File: src/rtl/riscv_pkg.sv
// Shared RV32 fetch-side constants and the fetch queue entry type.
package riscv_pkg;

    localparam int XLEN = 32;

    localparam logic [XLEN-1:0] NOP_INSTR = 32'h0000_0013;
    localparam logic [XLEN-1:0] PC_STEP   = 32'd4;

    typedef struct packed {
        logic [XLEN-1:0] instr;
        logic [XLEN-1:0] pc;
    } fetch_entry_t;

endpackage

File: src/rtl/fetch_queue.sv
// Small synchronous FIFO of fetched words; flush empties it in one cycle.
module fetch_queue
    import riscv_pkg::*;
#(
    parameter int DEPTH = 2,
    parameter int AW    = $clog2(DEPTH)
)(
    input  logic         clk,
    input  logic         rst,
    input  logic         push,
    input  logic         pop,
    input  logic         flush,
    input  fetch_entry_t din,
    output fetch_entry_t dout,
    output logic [AW:0]  count,
    output logic         full,
    output logic         empty
);

    localparam logic [AW:0] FULL_CNT = (AW+1)'(DEPTH);

    fetch_entry_t    r_mem [DEPTH];
    logic [AW-1:0]   r_head;
    logic [AW-1:0]   r_tail;
    logic [AW:0]     r_count;

    logic            w_wr;
    logic            w_rd;

    assign full  = (r_count == FULL_CNT);
    assign empty = (r_count == '0);
    assign count = r_count;
    assign dout  = r_mem[r_head];

    // A full queue may still accept a word when the head leaves in the same cycle.
    assign w_wr = push & ~flush & (~full | pop);
    assign w_rd = pop & ~empty;

    always_ff @(posedge clk) begin
        if (w_wr) begin
            r_mem[r_tail] <= din;
        end
    end

    always_ff @(posedge clk) begin
        if (rst || flush) begin
            r_head  <= '0;
            r_tail  <= '0;
            r_count <= '0;
        end else begin
            if (w_wr) begin
                r_tail <= r_tail + AW'(1);
            end
            if (w_rd) begin
                r_head <= r_head + AW'(1);
            end
            case ({w_wr, w_rd})
                2'b10:   r_count <= r_count + (AW+1)'(1);
                2'b01:   r_count <= r_count - (AW+1)'(1);
                default: r_count <= r_count;
            endcase
        end
    end

endmodule

File: src/rtl/instruction_fetch.sv
// Fetch stage: owns the PC, reads instruction memory, and queues words
// for decode; execute redirects flush the queue and retarget the PC.
module instruction_fetch
    import riscv_pkg::*;
#(
    parameter logic [31:0] RESET_PC  = 32'h0000_0000,
    parameter int          QDEPTH    = 2,
    parameter logic [31:0] NOP_INSTR = riscv_pkg::NOP_INSTR
)(
    input  logic        clk,
    input  logic        rst,
    output logic [31:0] imem_addr,
    input  logic [31:0] imem_instr,
    input  logic        redirect_valid,
    input  logic [31:0] redirect_pc,
    output logic        out_valid,
    input  logic        out_ready,
    output logic [31:0] out_instr,
    output logic [31:0] out_pc,
    output logic        fetch_fault
);

    localparam int AW = $clog2(QDEPTH);

    logic [31:0]   r_pc;
    logic          r_fault;

    logic          w_push;
    logic          w_pop;
    logic          w_full;
    logic          w_empty;
    logic [AW:0]   w_count;
    fetch_entry_t  w_din;
    fetch_entry_t  w_dout;

    assign imem_addr   = r_pc;
    assign fetch_fault = r_fault;

    assign out_valid = (w_count != '0);
    assign out_instr = w_empty ? NOP_INSTR : w_dout.instr;
    assign out_pc    = w_empty ? 32'h0     : w_dout.pc;

    assign w_pop  = out_valid & out_ready;
    assign w_push = ~rst & ~redirect_valid & ~r_fault & (~w_full | w_pop);

    assign w_din.instr = imem_instr;
    assign w_din.pc    = r_pc;

    // A misaligned target parks the PC until an aligned redirect arrives.
    always_ff @(posedge clk) begin
        if (rst) begin
            r_pc    <= RESET_PC;
            r_fault <= 1'b0;
        end else if (redirect_valid) begin
            r_pc    <= redirect_pc;
            r_fault <= |redirect_pc[1:0];
        end else if (w_push) begin
            r_pc    <= r_pc + PC_STEP;
        end
    end

    fetch_queue #(
        .DEPTH (QDEPTH)
    ) u_queue (
        .clk   (clk),
        .rst   (rst),
        .push  (w_push),
        .pop   (w_pop),
        .flush (redirect_valid),
        .din   (w_din),
        .dout  (w_dout),
        .count (w_count),
        .full  (w_full),
        .empty (w_empty)
    );

endmodule

File: config.mk
export PLATFORM = asap7
export DESIGN_NAME = instruction_fetch
export DESIGN_NICKNAME = d
export VERILOG_FILES = /design/src/rtl/riscv_pkg.sv /design/src/rtl/fetch_queue.sv /design/src/rtl/instruction_fetch.sv
export SDC_FILE = /design/constraint.sdc
export NUM_CORES = 1
export LEC_CHECK = 0
export BUFFER_PORTS_ARGS = -buffer_cell BUFx3_ASAP7_75t_R
export CAP_MARGIN = 30
export CORE_MARGIN = 1
export CORE_UTILIZATION = 25
export CORNER = TC
export CTS_CLUSTER_DIAMETER = 10
export DETAILED_ROUTE_END_ITERATION = 6
export PLACE_DENSITY_LB_ADDON = 0.12
export SLEW_MARGIN = 20
export SYNTH_ARGS = -nofsm -noshare
export SYNTH_HDL_FRONTEND = slang
export SYNTH_HIERARCHICAL = 1
export SYNTH_MINIMUM_KEEP_SIZE = 0
export SYNTH_SLANG_ARGS = --single-unit
File: constraint.sdc
# times in ps, capacitances in fF
create_clock -name clk -period 430 [get_ports clk]
set_input_delay 86 -clock clk [delete_from_list [all_inputs] [get_ports clk]]
set_output_delay 86 -clock clk [all_outputs]
set_load 2 [all_outputs]
# After elaboration in Yosys (flattened, before gate mapping)
# Memories as Yosys holds them, arrays and structs flattened. A register that Yosys moved wholly into a read port is not among the register bits.
# Cells that the tools add are included.
# op_classes
add_sub_neg,5
n_eq_ne,3
mux,9
n_bitwise,13
n_reduce_logical,6
# op_table
operator,count
two-way mux 32 bit,4
"adder 32 x 3 -> 32 bit, second input constant",1
bitwise AND 1 bit,7
nonzero test 2 bit,3
inverter 1 bit,5
"equality test 2 bit, second input constant",2
two-way mux 1 bit,4
case mux 2 bit (2 select lines),1
"adder 1 bit, second input constant",2
"adder 2 x 1 -> 2 bit, second input constant",1
"equality test 2 x 1 -> 1 bit, second input constant",1
zero test 2 bit,1
OR reduction 2 bit,1
"subtractor 2 x 1 -> 2 bit, second input constant",1
logical OR 1 bit,1
bitwise OR 1 bit,1
# word_totals
ff_bits,37
mem_bits_rw,128
inputBits,68
output_inout_bits,98
elab_cells,42
mem_count,1
# mem_list
memory,depth,width,read_ports,rd_clocked_by_memory_dff,write_ports,line,text
u_queue.r_mem,2,64,1,1,1,fetch_queue.sv:22,fetch_entry_t r_mem [DEPTH];

# Longest topological paths before layout
# Gate-level depths: netlist (run 1).
# logic_depth
ltp_word,8
mapped_depth,12
depth_no_buf,9

# Hierarchy
# Netlist (run 1), hierarchy kept.
# by_module_without_submodules
module,instances,cells_each,area_per_inst_um2,seq_area_each_um2
fetch_queue,1,666,88.296,38.783
instruction_fetch,1,335,37.310,9.623

# Least setup slack after synthesis (run 1)
# No wires, ideal clock.
# synth_path
path_type,in2reg
start,in rst
end,mem u_queue/r_mem[1][23] in the netlist's numbering
setup_time_ps,18.0
arrival_ps,386.1
required_ps,412.0
slack_ps,26.0
path_stages,11
path_buffers,3
path_cell_list,BUFx2 > INVx2 > AND3x1 > NAND2x1 > INVx1 > BUFx2 > INVx4 > OR3x2 > NOR2x2 > BUFx2 > OA21x2
# synth_between
elab_chain_len,8
# synth_rtl
element,line,text
start: declaration,instruction_fetch.sv:11,"input logic rst,"
inverter 1 bit,instruction_fetch.sv:44,assign w_push = ~rst & ~redirect_valid & ~r_fault & (~w_full | w_pop);
bitwise AND 1 bit (3 in series),instruction_fetch.sv:44,
named net w_push,instruction_fetch.sv:28,logic w_push;
bitwise AND 1 bit (2 in series),fetch_queue.sv:36,assign w_wr = push & ~flush & (~full | pop);
two-way mux 1 bit,fetch_queue.sv:40,if (w_wr) begin
two-way mux 1 bit (not written as such),fetch_queue.sv:41,r_mem[r_tail] <= din;
end: declaration,fetch_queue.sv:22,
# The timed path passes the listed nets, and every way through them passes these cells.

==> results.ini, run 1 <==
[min_path]
hold_depth = 2
hold_start = rst
min_to = imem_addr[2]$_SDFFE_PP0P_
hp-class = primary input to flop

[power]
swShare_pct = 25.31
p_clk_share_pct = 35.4
combPwrFrac_pct = 20.3
p_seq_share_pct = 44.3
max-vdd-ir-drop_mv = 2.626
power_leakage_nw = 143.7
netSwitchingPower_mw = 0.3715
p_int_mw = 1.096
power_density_nw_per_um2 = 9965

[timing]
finalCritPeriodShare_pct = 96.00
period_needed_ps = 412.8
hold_violations = 0
grt_setup_unrepaired = no
fin_skew_ps = 11.24
fin_tns_setup_ps = 0
slew_headroom_pct = 44.58
max_freq_mhz = 2422
setup_viol = 0
maxSlewViolCount = 0
worstMarginPinSlew_ps = 177.4

[worst_setup_path]
worstReg2RegEnd = u_queue/r_mem[1][39]$_DFFE_PP_
cp-end-kind = primary output
path_cells = BUFx8 -> NAND2x1 -> OA21x2 -> AND2x2 -> BUFx3
critPathMaxFanout = 76
cp-start-kind = flop
rr_worst_depth = 10
critPathRequiredTime_ps = 344
crit_type = flop to primary output
r2r_start = u_queue/count[1]$_SDFFE_PP0P_
critPathMaxStageDelay_ps = 70
ff2ff_setup_slack_ps = 33
cp_slowest_cell = DFFHQNx3
cp_top_family = buffers and inverters
worstPathArrival_ps = 327
path_buf_inv = 2

[layout]
antennaDiodeCount = 0
drive_gt1_share_pct = 45.97
utilization_pct = 29.75
syn2layout_area_growth_pct = 17.25
nets = 1198

[cts]
cts_buffer_depth = 2
cts_tree = done
cts_buffers = 17
htree_num_levels = 4
cts_sinks = 166
post-cts-setup-buffers = 0
clk_pin_slew_ps = 14
insertion_delay_ps = 85
cts.root.buffer_cell = BUFx8
hold_buffers = 0

[drt]
routed_via_density = 6.992
wl_um = 3415
dr_total_vias = 9131
routedWlPerCell_um = 2.615
drc = 0
initialDrtViolationCount = 159
drtPass1Iterations = 4
drtAntennaViolNets = 0

[synthesis]
synth-compound-area-share_pct = 29.43
syn_avg_cell_area_um2 = 0.1255
yosysTopAreaCellShare_pct = 38.54
synth_cell_types = 39
syn_inst = 1001
ys_warn_count = 33
synth_area_leaders = DFFHQNx1, OA21x2, AOI21x1
synthXorXnorAreaFrac_pct = 0.5107
ys_seq_elements = 166
yosys.area_share.simple_pct = 21.87
yosysSeqAreaShare_pct = 38.54
yosysTopAreaCell = DFFHQNx1
synth-adder-area-share_pct = 0
synth_comb_area_leader = compound AO/OA/AOI/OAI gates
synth_area_um2 = 125.6
syn_nets = 1069

[grt]
grt_usage_pct = 7.018
grt_pass1_wl_um = 4991
grt_max_degree = 77
first_global_vias = 8406
overflow = 0

[job]
cap_violations = 0

[placed_design]
io_buffer_count = 165
dp_hpwl_um = 2217
gp_congestion = 0.5167

[die]
fp.coreArea_um2 = 495.0
io_pins = 166
die_x_um = 24.41
fp-row-count = 82
start_util_pct = 25.38
die_area_um2 = 596.0
fp.dieH_um = 24.41

[outcome]
status = finished, final reports clean

[per-stage QoR]
stage / power (mW) / worst slack, ps / hold slack [ps] / instances / area (µm²)
after global placement: 0.9600 / 34.78 / 67.66 / 1275 / 139.9
after detailed placement: 0.9610 / 31.83 / 67.21 / 1275 / 139.9
after floorplan: 0.9042 / 25.98 / 66.41 / 1001 / 125.6
after CTS: 1.479 / 3.312 / 14.59 / 1306 / 146.9
after global routing: 1.517 / 1.223 / 10.55 / 1306 / 147.3
final: 1.468 / 17.18 / 17.93 / 1306 / 147.3
[routing by layer]
layer  wire length [µm]  up-vias  track usage (%)
M1                    -     3639                -
M2                 1552     4985            16.99
M3                 1527      409            12.89
M4                  240       98            2.711
M5                   96        0            1.866
M6                    0        0                0
M7                    0        -                0
[timing repair]
item                       in CTS  in global routing
resized for setup               1                 10
pin swaps                       0                  1
setup endpoints to repair      38                 49
gates cloned                    0                  0
[worst max path at each step]
| stage | startpoint | end | slack, ps | depth (start not counted) |
|---|---|---|---|---|
| finish | flop | out_pc[26] | 17 | 5 |
| global route | flop | out_pc[26] | 1 | 5 |
| CTS | u_queue/count[0]$_SDFFE_PP0P_ | out_pc[21] | 3 | 5 |
| detailed placement | rst | u_queue/r_mem[1][55]$_DFFE_PP_ | 32 | 10 |
| global placement | rst | u_queue/r_mem[1][54]$_DFFE_PP_ | 35 | 10 |
| floorplan | rst | u_queue/r_mem[1][23]$_DFFE_PP_ | 26 | 11 |
[cell usage after synthesis, drive strengths merged]
master,instances
AO22,15
OA31,1
OA21,149
OA211,9
NOR3,3
BUF,75
AOI21,69
AO32,16
AOI22,1
NAND2,81
NOR2,22
AND4,2
OR2,8
OR3,89
XOR2,2
OR4,14
OAI21,4
DFFHQN,166
AOI211,4
AND2,70
OR5,3
XNOR2,2
AO221,1
AND3,12
AO21,74
INV,109
[power by group through the flow]
stage	Clock, mW	Sequential (mW)	Combinational [mW]
2_1_floorplan	0	0.657	0.247
3_3_place_gp	0	0.662	0.298
3_5_place_dp	0	0.662	0.299
4_1_cts	0.529	0.649	0.300
5_1_grt	0.548	0.654	0.316
6_report	0.520	0.650	0.298
[state kept, by name, indices dropped and copies added (netlist names), named ones only]
signal and count:
imem_addr 32, u_queue/r_head 1, u_queue/r_mem 128, fetch_fault 1
u_queue/r_tail 1, u_queue/count 2
[worst register-to-register path, delay by kind of cell, from the launching register on]
| kind | cells | stage delay (ps) |
|---|---|---|
| buffers and inverters | 4 | 131 |
| and+or+nand+nor | 5 | 169 |
| AOI/OAI and AO/OA | 1 | 18 |
| DFF | 1 | 73 |
[cell families after synthesis]
group	count (synthesis)
buffers and inverters	184
AO/OA/AOI/OAI	343
XOR/XNOR	4
flip-flops	166
AND/OR/NAND/NOR	304
[layout make-up]
type | count | area (µm²)
Clock buffer | 25 | 6.503
Clock inverter | 6 | 0.4374
Fill cell | 2337 | 347.7
Inverter | 109 | 4.913
Multi-Input combinational cell | 651 | 65.42
Sequential cell | 166 | 48.45
Tap cell | 164 | 4.782
Timing Repair Buffer | 185 | 16.77
[cell usage in the layout, fill, tap and decap left out, types with 2 or more instances in the layout]
cell,n
AND2x2,69
AND3x1,11
AND4x1,2
AO21x1,29
AO21x2,45
AO22x1,15
AO32x1,15
AOI211x1,4
AOI21x1,69
BUFx10,4
BUFx16f,16
BUFx2,2
BUFx3,175
BUFx4f,3
BUFx6f,8
BUFx8,2
DFFHQNx1,164
INVx1,104
INVx3,9
NAND2x1,75
NAND2x2,6
NOR2x1,21
NOR3x1,3
OA211x2,9
OA21x2,149
OAI21x1,4
OR2x2,8
OR3x1,84
OR3x2,5
OR4x1,12
OR4x2,2
OR5x1,3
XNOR2x2,2
XOR2x2,2
Power figures use the tool's default switching activity.
==> inputs of run 2 (changes only) <==
- BUFFER_PORTS_ARGS: -buffer_cell BUFx3_ASAP7_75t_R -> unset
- CTS_BUF_LIST: unset -> BUFx4_ASAP7_75t_R BUFx8_ASAP7_75t_R BUFx16f_ASAP7_75t_R
- DONT_BUFFER_PORTS: unset -> 1
==> run 2 against run 1 <==
Net effect:
- sequential power barely moved
- die area did not move
- worst setup slack improved by 13 ps
- fmax rose by 3.2%
- cell count fell by 11%
- first-iteration DRC count rose by 6.3%
- clock-buffer cell count fell by 4
- worst hold slack got worse by 12 ps
- sequential share of layout area rose by 3.2 points
- wire length rose by 0.97%
- sequential cell count did not move
- register-to-register slack improved by 10 ps
- critical endpoint is now out_instr[31]
- largest cell class unchanged
- highest routed layer unchanged
==> results.ini, run 2 (synthesis results as in run 1) <==
[outcome]
status = finished, final reports clean

[timing]
grt_setup_unrepaired = no
period_needed_ps = 399.9  ; -12.94 ps
fin_skew_ps = 8.737  ; -2.504 ps
worstMarginPinSlew_ps = 182.3  ; +4.945 ps
finalCritPeriodShare_pct = 92.99  ; -3.0 points
max_freq_mhz = 2501  ; +3.2%
hold_violations = 0  ; unchanged
setup_viol = 0  ; unchanged
slew_headroom_pct = 43.03  ; -1.5 points
fin_tns_setup_ps = 0  ; unchanged
maxSlewViolCount = 0  ; unchanged

[drt]
drtAntennaViolNets = 0  ; unchanged
drtPass1Iterations = 3  ; -1
routed_via_density = 7.469  ; +6.8%
routedWlPerCell_um = 2.980  ; +14%
initialDrtViolationCount = 169  ; +6.3%
wl_um = 3448  ; +0.97%
dr_total_vias = 8642  ; -5.4%
drc = 0  ; unchanged

[placed_design]
dp_hpwl_um = 2248  ; +1.4%
gp_congestion = 0.5171  ; about the same
io_buffer_count = 0  ; -100%
dp.cells = 1112  ; -13%

[power]
power_density_nw_per_um2 = 10970  ; +10%
power_leakage_nw = 121.7  ; -15%
max-vdd-ir-drop_mv = 3.275  ; +25%

[die]
fp.coreArea_um2 = 495.0  ; unchanged
io_pins = 166  ; unchanged
die_x_um = 24.41  ; unchanged
fp.dieH_um = 24.41  ; unchanged
start_util_pct = 25.38  ; unchanged
fp-row-count = 82  ; unchanged
die_area_um2 = 596.0  ; unchanged

[layout]
largest_reg_flops = 128  ; unchanged
drive_gt1_share_pct = 37.16  ; -8.8 points
antennaDiodeCount = 0  ; unchanged
final_cells = 1157  ; -11%
nets = 1048  ; -13%
syn2layout_area_growth_pct = 6.836
top_register = u_queue/r_mem
final_common_cell = DFFHQNx1
final_cell_mix = DFFHQNx1, OA21x2, INVx1, OR3x1, NAND2x1

[grt]
grt_max_degree = 65  ; -16%
grt_pass1_wl_um = 4882  ; -2.2%
grt_usage_pct = 6.986  ; -0.031 points
overflow = 0  ; unchanged
first_global_vias = 7735  ; -8.0%

[cts]
cts_tree = done
post-cts-setup-buffers = 0  ; unchanged
cts_sinks = 166  ; unchanged
cts_buffers = 17  ; unchanged
cts.root.buffer_cell = BUFx8
insertion_delay_ps = 84  ; about the same
cts_buffer_depth = 2  ; unchanged
htree_num_levels = 4  ; unchanged
clk_pin_slew_ps = 14  ; about the same

[worst_setup_path]
critPathMaxFanout = 62  ; -18%
critPathMaxStageDelay_ps = 73  ; +3 ps
cp-end-kind = primary output
path_buf_inv = 1  ; -1
cp-start-kind = flop
cp_top_family = flip-flops
critPathRequiredTime_ps = 344  ; about the same
crit_type = flop to primary output
r2r_start = u_queue/count[1]$_SDFFE_PP0P_
worstPathArrival_ps = 314  ; -13 ps
cp_slowest_cell = DFFHQNx3
path_cells = BUFx6f -> NAND2x1 -> OA21x2 -> AND2x2

[min_path]
hp-class = primary input to flop
hold_start = imem_instr[29]

[job]
cap_violations = 0  ; unchanged

run 2: changes by cell type in the layout (fill, tap and decap cells not counted), sizes merged:
| cell | delta |
|---|---|
| INV | +5 |
| BUF | -154 |
run 2: repair_timing:
| action | in CTS | in global routing |
|---|---|---|
| endpoints found under the setup margin | 0 | 2 |
| hold endpoints to repair | 2 | 12 |
| gates resized for setup | 0 | 1 |
| hold buffers | 1 | 12 |
run 2: layer usage:
metal | GRT usage, % | wire [µm] | vias up | share of wire, %
M7 | 0 | 0 | - | 0
M6 | 0 | 0 | 0 | 0
M5 | 1.791 | 106 | 0 | 3.1
M4 | 4.381 | 343 | 107 | 9.9
M3 | 12.57 | 1503 | 384 | 44
M2 | 15.75 | 1494 | 4811 | 43
M1 | - | - | 3340 | -
run 2: final timing paths:
kind	to	slack (ps)	cells past startpoint
max	out_instr[31]	30	4
min	u_queue/r_mem[0][61]$_DFFE_PP_	6	1
max reg2reg	u_queue/r_mem[1][47]$_DFFE_PP_	43	10
min reg2reg	u_queue/r_mem[1][63]$_DFFE_PP_	68	2
run 2: layout make-up:
type / count / area, µm²
Sequential cell: 166 / 48.43
Clock buffer: 21 / 6.590
Clock inverter: 11 / 0.9477
Timing Repair Buffer: 35 / 3.455
Tap cell: 164 / 4.782
Fill cell: 2253 / 360.8
Multi-Input combinational cell: 651 / 65.07
Inverter: 109 / 4.913
run 2: report_power, final:
part / switching, mW / internal [mW]
Combinational: 0.108 / 0.158
Sequential: 0.0535 / 0.594
Clock: 0.220 / 0.338
run 2: per-stage QoR:
step / instance area (µm²) / hold slack [ps] / utilization [%] / power (mW) / setup WS [ps]
final: 134.2 / 6.113 / 27.11 / 1.472 / 30.12
after global routing: 134.2 / 0.1276 / 27.11 / 1.520 / 12.59
after CTS: 133.3 / 1.196 / 26.93 / 1.485 / 11.00
after detailed placement: 125.7 / 67.33 / 25.39 / 0.9285 / 47.99
after global placement: 125.7 / 67.44 / 25.39 / 0.9275 / 49.91
after floorplan: 125.6 / 66.41 / - / 0.9042 / 25.98
run 2: worst register-to-register path, stage delays in order (launching register included):
cell and delay, ps:
DFFHQNx1 72, INVx3 21, AND2x2 28, NAND2x1 17
NAND2x1 14, INVx1 33, INVx4 19, OR3x2 44
BUFx3 58, OR3x1 56, OA21x2 18
==> inputs of run 3 (changes only) <==
- BUFFER_PORTS_ARGS: unset -> -buffer_cell BUFx3_ASAP7_75t_R
- DONT_BUFFER_PORTS: 1 -> unset
- SLEW_MARGIN: 20 -> unset
- clock period: 430 -> 500 ps (I/O delays scaled with it)
==> run 3 against run 2 <==
Net effect:
- sequential power down 14%
- total power fell by 15%
- via count is 5.3% higher
- global-route usage about the same
==> results.ini, run 3 (synthesis results as in run 1) <==
[power]
power_density_nw_per_um2 = 8541  ; -22%
power_leakage_nw = 141.5  ; +16%
max-vdd-ir-drop_mv = 2.121  ; -35%

[layout]
drive_gt1_share_pct = 45.12  ; +8.0 points
largest_reg_flops = 128  ; unchanged
syn2layout_area_growth_pct = 16.30
nets = 1195  ; +14%
antennaDiodeCount = 0  ; unchanged
final_common_cell = BUFx3
top_register = u_queue/r_mem
final_cell_mix = BUFx3, DFFHQNx1, OA21x2, INVx1, OR3x1

[cts]
cts_buffers = 17  ; unchanged
cts.root.buffer_cell = BUFx8
post-cts-setup-buffers = 0  ; unchanged
cts_buffer_depth = 2  ; unchanged
insertion_delay_ps = 81  ; -3 ps
hold_buffers = 0  ; -1
cts.repair.resized = 0  ; unchanged
htree_num_levels = 4  ; unchanged
cts_tree = done
clk_pin_slew_ps = 13  ; about the same
cts_sinks = 166  ; unchanged

[placed_design]
gp_congestion = 0.5204  ; +0.64%
io_buffer_count = 165  ; +165
dp_hpwl_um = 2205  ; -1.9%
place_ws_ps = 38.53  ; -9.468 ps

[die]
start_util_pct = 25.38  ; unchanged
io_pins = 166  ; unchanged
fp.dieH_um = 24.41  ; unchanged
die_area_um2 = 596.0  ; unchanged
fp.coreArea_um2 = 495.0  ; unchanged
fp-row-count = 82  ; unchanged
die_x_um = 24.41  ; unchanged

[timing]
setup_slack_ps = 43.27  ; +13.15 ps
slew_headroom_pct = 39.91  ; -3.1 points
max_freq_mhz = 2189
maxSlewViolCount = 0  ; unchanged
setup_viol = 0  ; unchanged
finalCritPeriodShare_pct = 91.35
fin_tns_setup_ps = 0  ; unchanged
period_needed_ps = 456.7
grt_setup_unrepaired = no
worstMarginPinSlew_ps = 192.3  ; +9.975 ps
hold_violations = 0  ; unchanged
fin_skew_ps = 5.956  ; -2.781 ps

[drt]
drc = 0  ; unchanged
initialDrtViolationCount = 136  ; -20%
wl_um = 3391  ; -1.7%
drtPass1Iterations = 4  ; +1
routed_via_density = 6.992  ; -6.4%
dr_total_vias = 9096  ; +5.3%
routedWlPerCell_um = 2.606  ; -13%
drtAntennaViolNets = 0  ; unchanged

[outcome]
status = finished, final reports clean

[grt]
use_m2_pct = 16.61  ; +0.86 points
grt_max_degree = 67  ; +3.1%
grtUsagem3_pct = 12.82  ; +0.24 points
grt_usage_pct = 6.965  ; -0.021 points
first_global_vias = 8498  ; +9.9%
overflow = 0  ; unchanged
busiest_layer = M2
grt_use_m4_pct = 2.613  ; -1.8 points
grt_pass1_wl_um = 4956  ; +1.5%

[worst_setup_path]
crit_type = flop to primary output
critPathMaxFanout = 39  ; -37%
cp-end-kind = primary output
critPathRequiredTime_ps = 400  ; +56 ps
cp-start-kind = flop
worstPathArrival_ps = 357  ; +43 ps

[min_path]
hp-class = primary input to flop

[job]
cap_violations = 0  ; unchanged

-- run 3: worst max-delay path: stages, from the launching register on --
cell and delay (ps):
DFFHQNx1 77, AND2x2 42, INVx2 41, BUFx6f 42, AND2x2 37, BUFx3 20
-- run 3: path summary, 6_finish.rpt --
check                                         to                      startpoint  cells after the start  slack, ps
setup / recovery                    out_instr[8]   u_queue/count[0]$_SDFFE_PP0P_                      5         43
hold / removal         imem_addr[2]$_SDFFE_PP0P_                             rst                      2         36
setup reg to reg  u_queue/r_mem[0][48]$_DFFE_PP_   u_queue/count[1]$_SDFFE_PP0P_                      9         72
hold reg to reg   u_queue/r_mem[1][11]$_DFFE_PP_  u_queue/r_mem[1][11]$_DFFE_PP_                      2         68
-- run 3: per-stage QoR --
stage          hold slack [ps]  std cells  util [%]  area, µm²  total power, mW
2_1_floorplan            66.41       1001         -      125.6           0.7777
3_3_place_gp             67.45       1272     28.16      139.4           0.8246
3_5_place_dp             67.35       1272     28.16      139.4           0.8251
4_1_cts                  29.08       1301     29.51      146.1            1.260
5_1_grt                  29.54       1301     29.51      146.1            1.290
6_report                 35.88       1301     29.51      146.1            1.248
-- run 3: per-layer routing --
metal,vias up,part of all wire [%],routed length (µm)
M1,3631,-,-
M2,4983,45,1532
M3,379,45,1511
M4,103,7.0,238
M5,0,3.2,109
M6,0,0,0
M7,-,0,0
-- run 3: power breakdown --
| part | leakage [nW] | switching (mW) | total [mW] | internal, mW |
|---|---|---|---|---|
| logic | 93.6 | 0.0994 | 0.254 | 0.154 |
| clock network | 10.1 | 0.167 | 0.436 | 0.268 |
| registers | 37.8 | 0.0458 | 0.558 | 0.512 |
-- run 3: cell type report --
class                           count  area [µm²]
Fill cell                        2376       348.9
Timing Repair Buffer              182       16.21
Clock inverter                      4      0.2624
Inverter                          109       4.899
Sequential cell                   166       48.43
Clock buffer                       25       6.415
Multi-Input combinational cell    651       65.07
Tap cell                          164       4.782
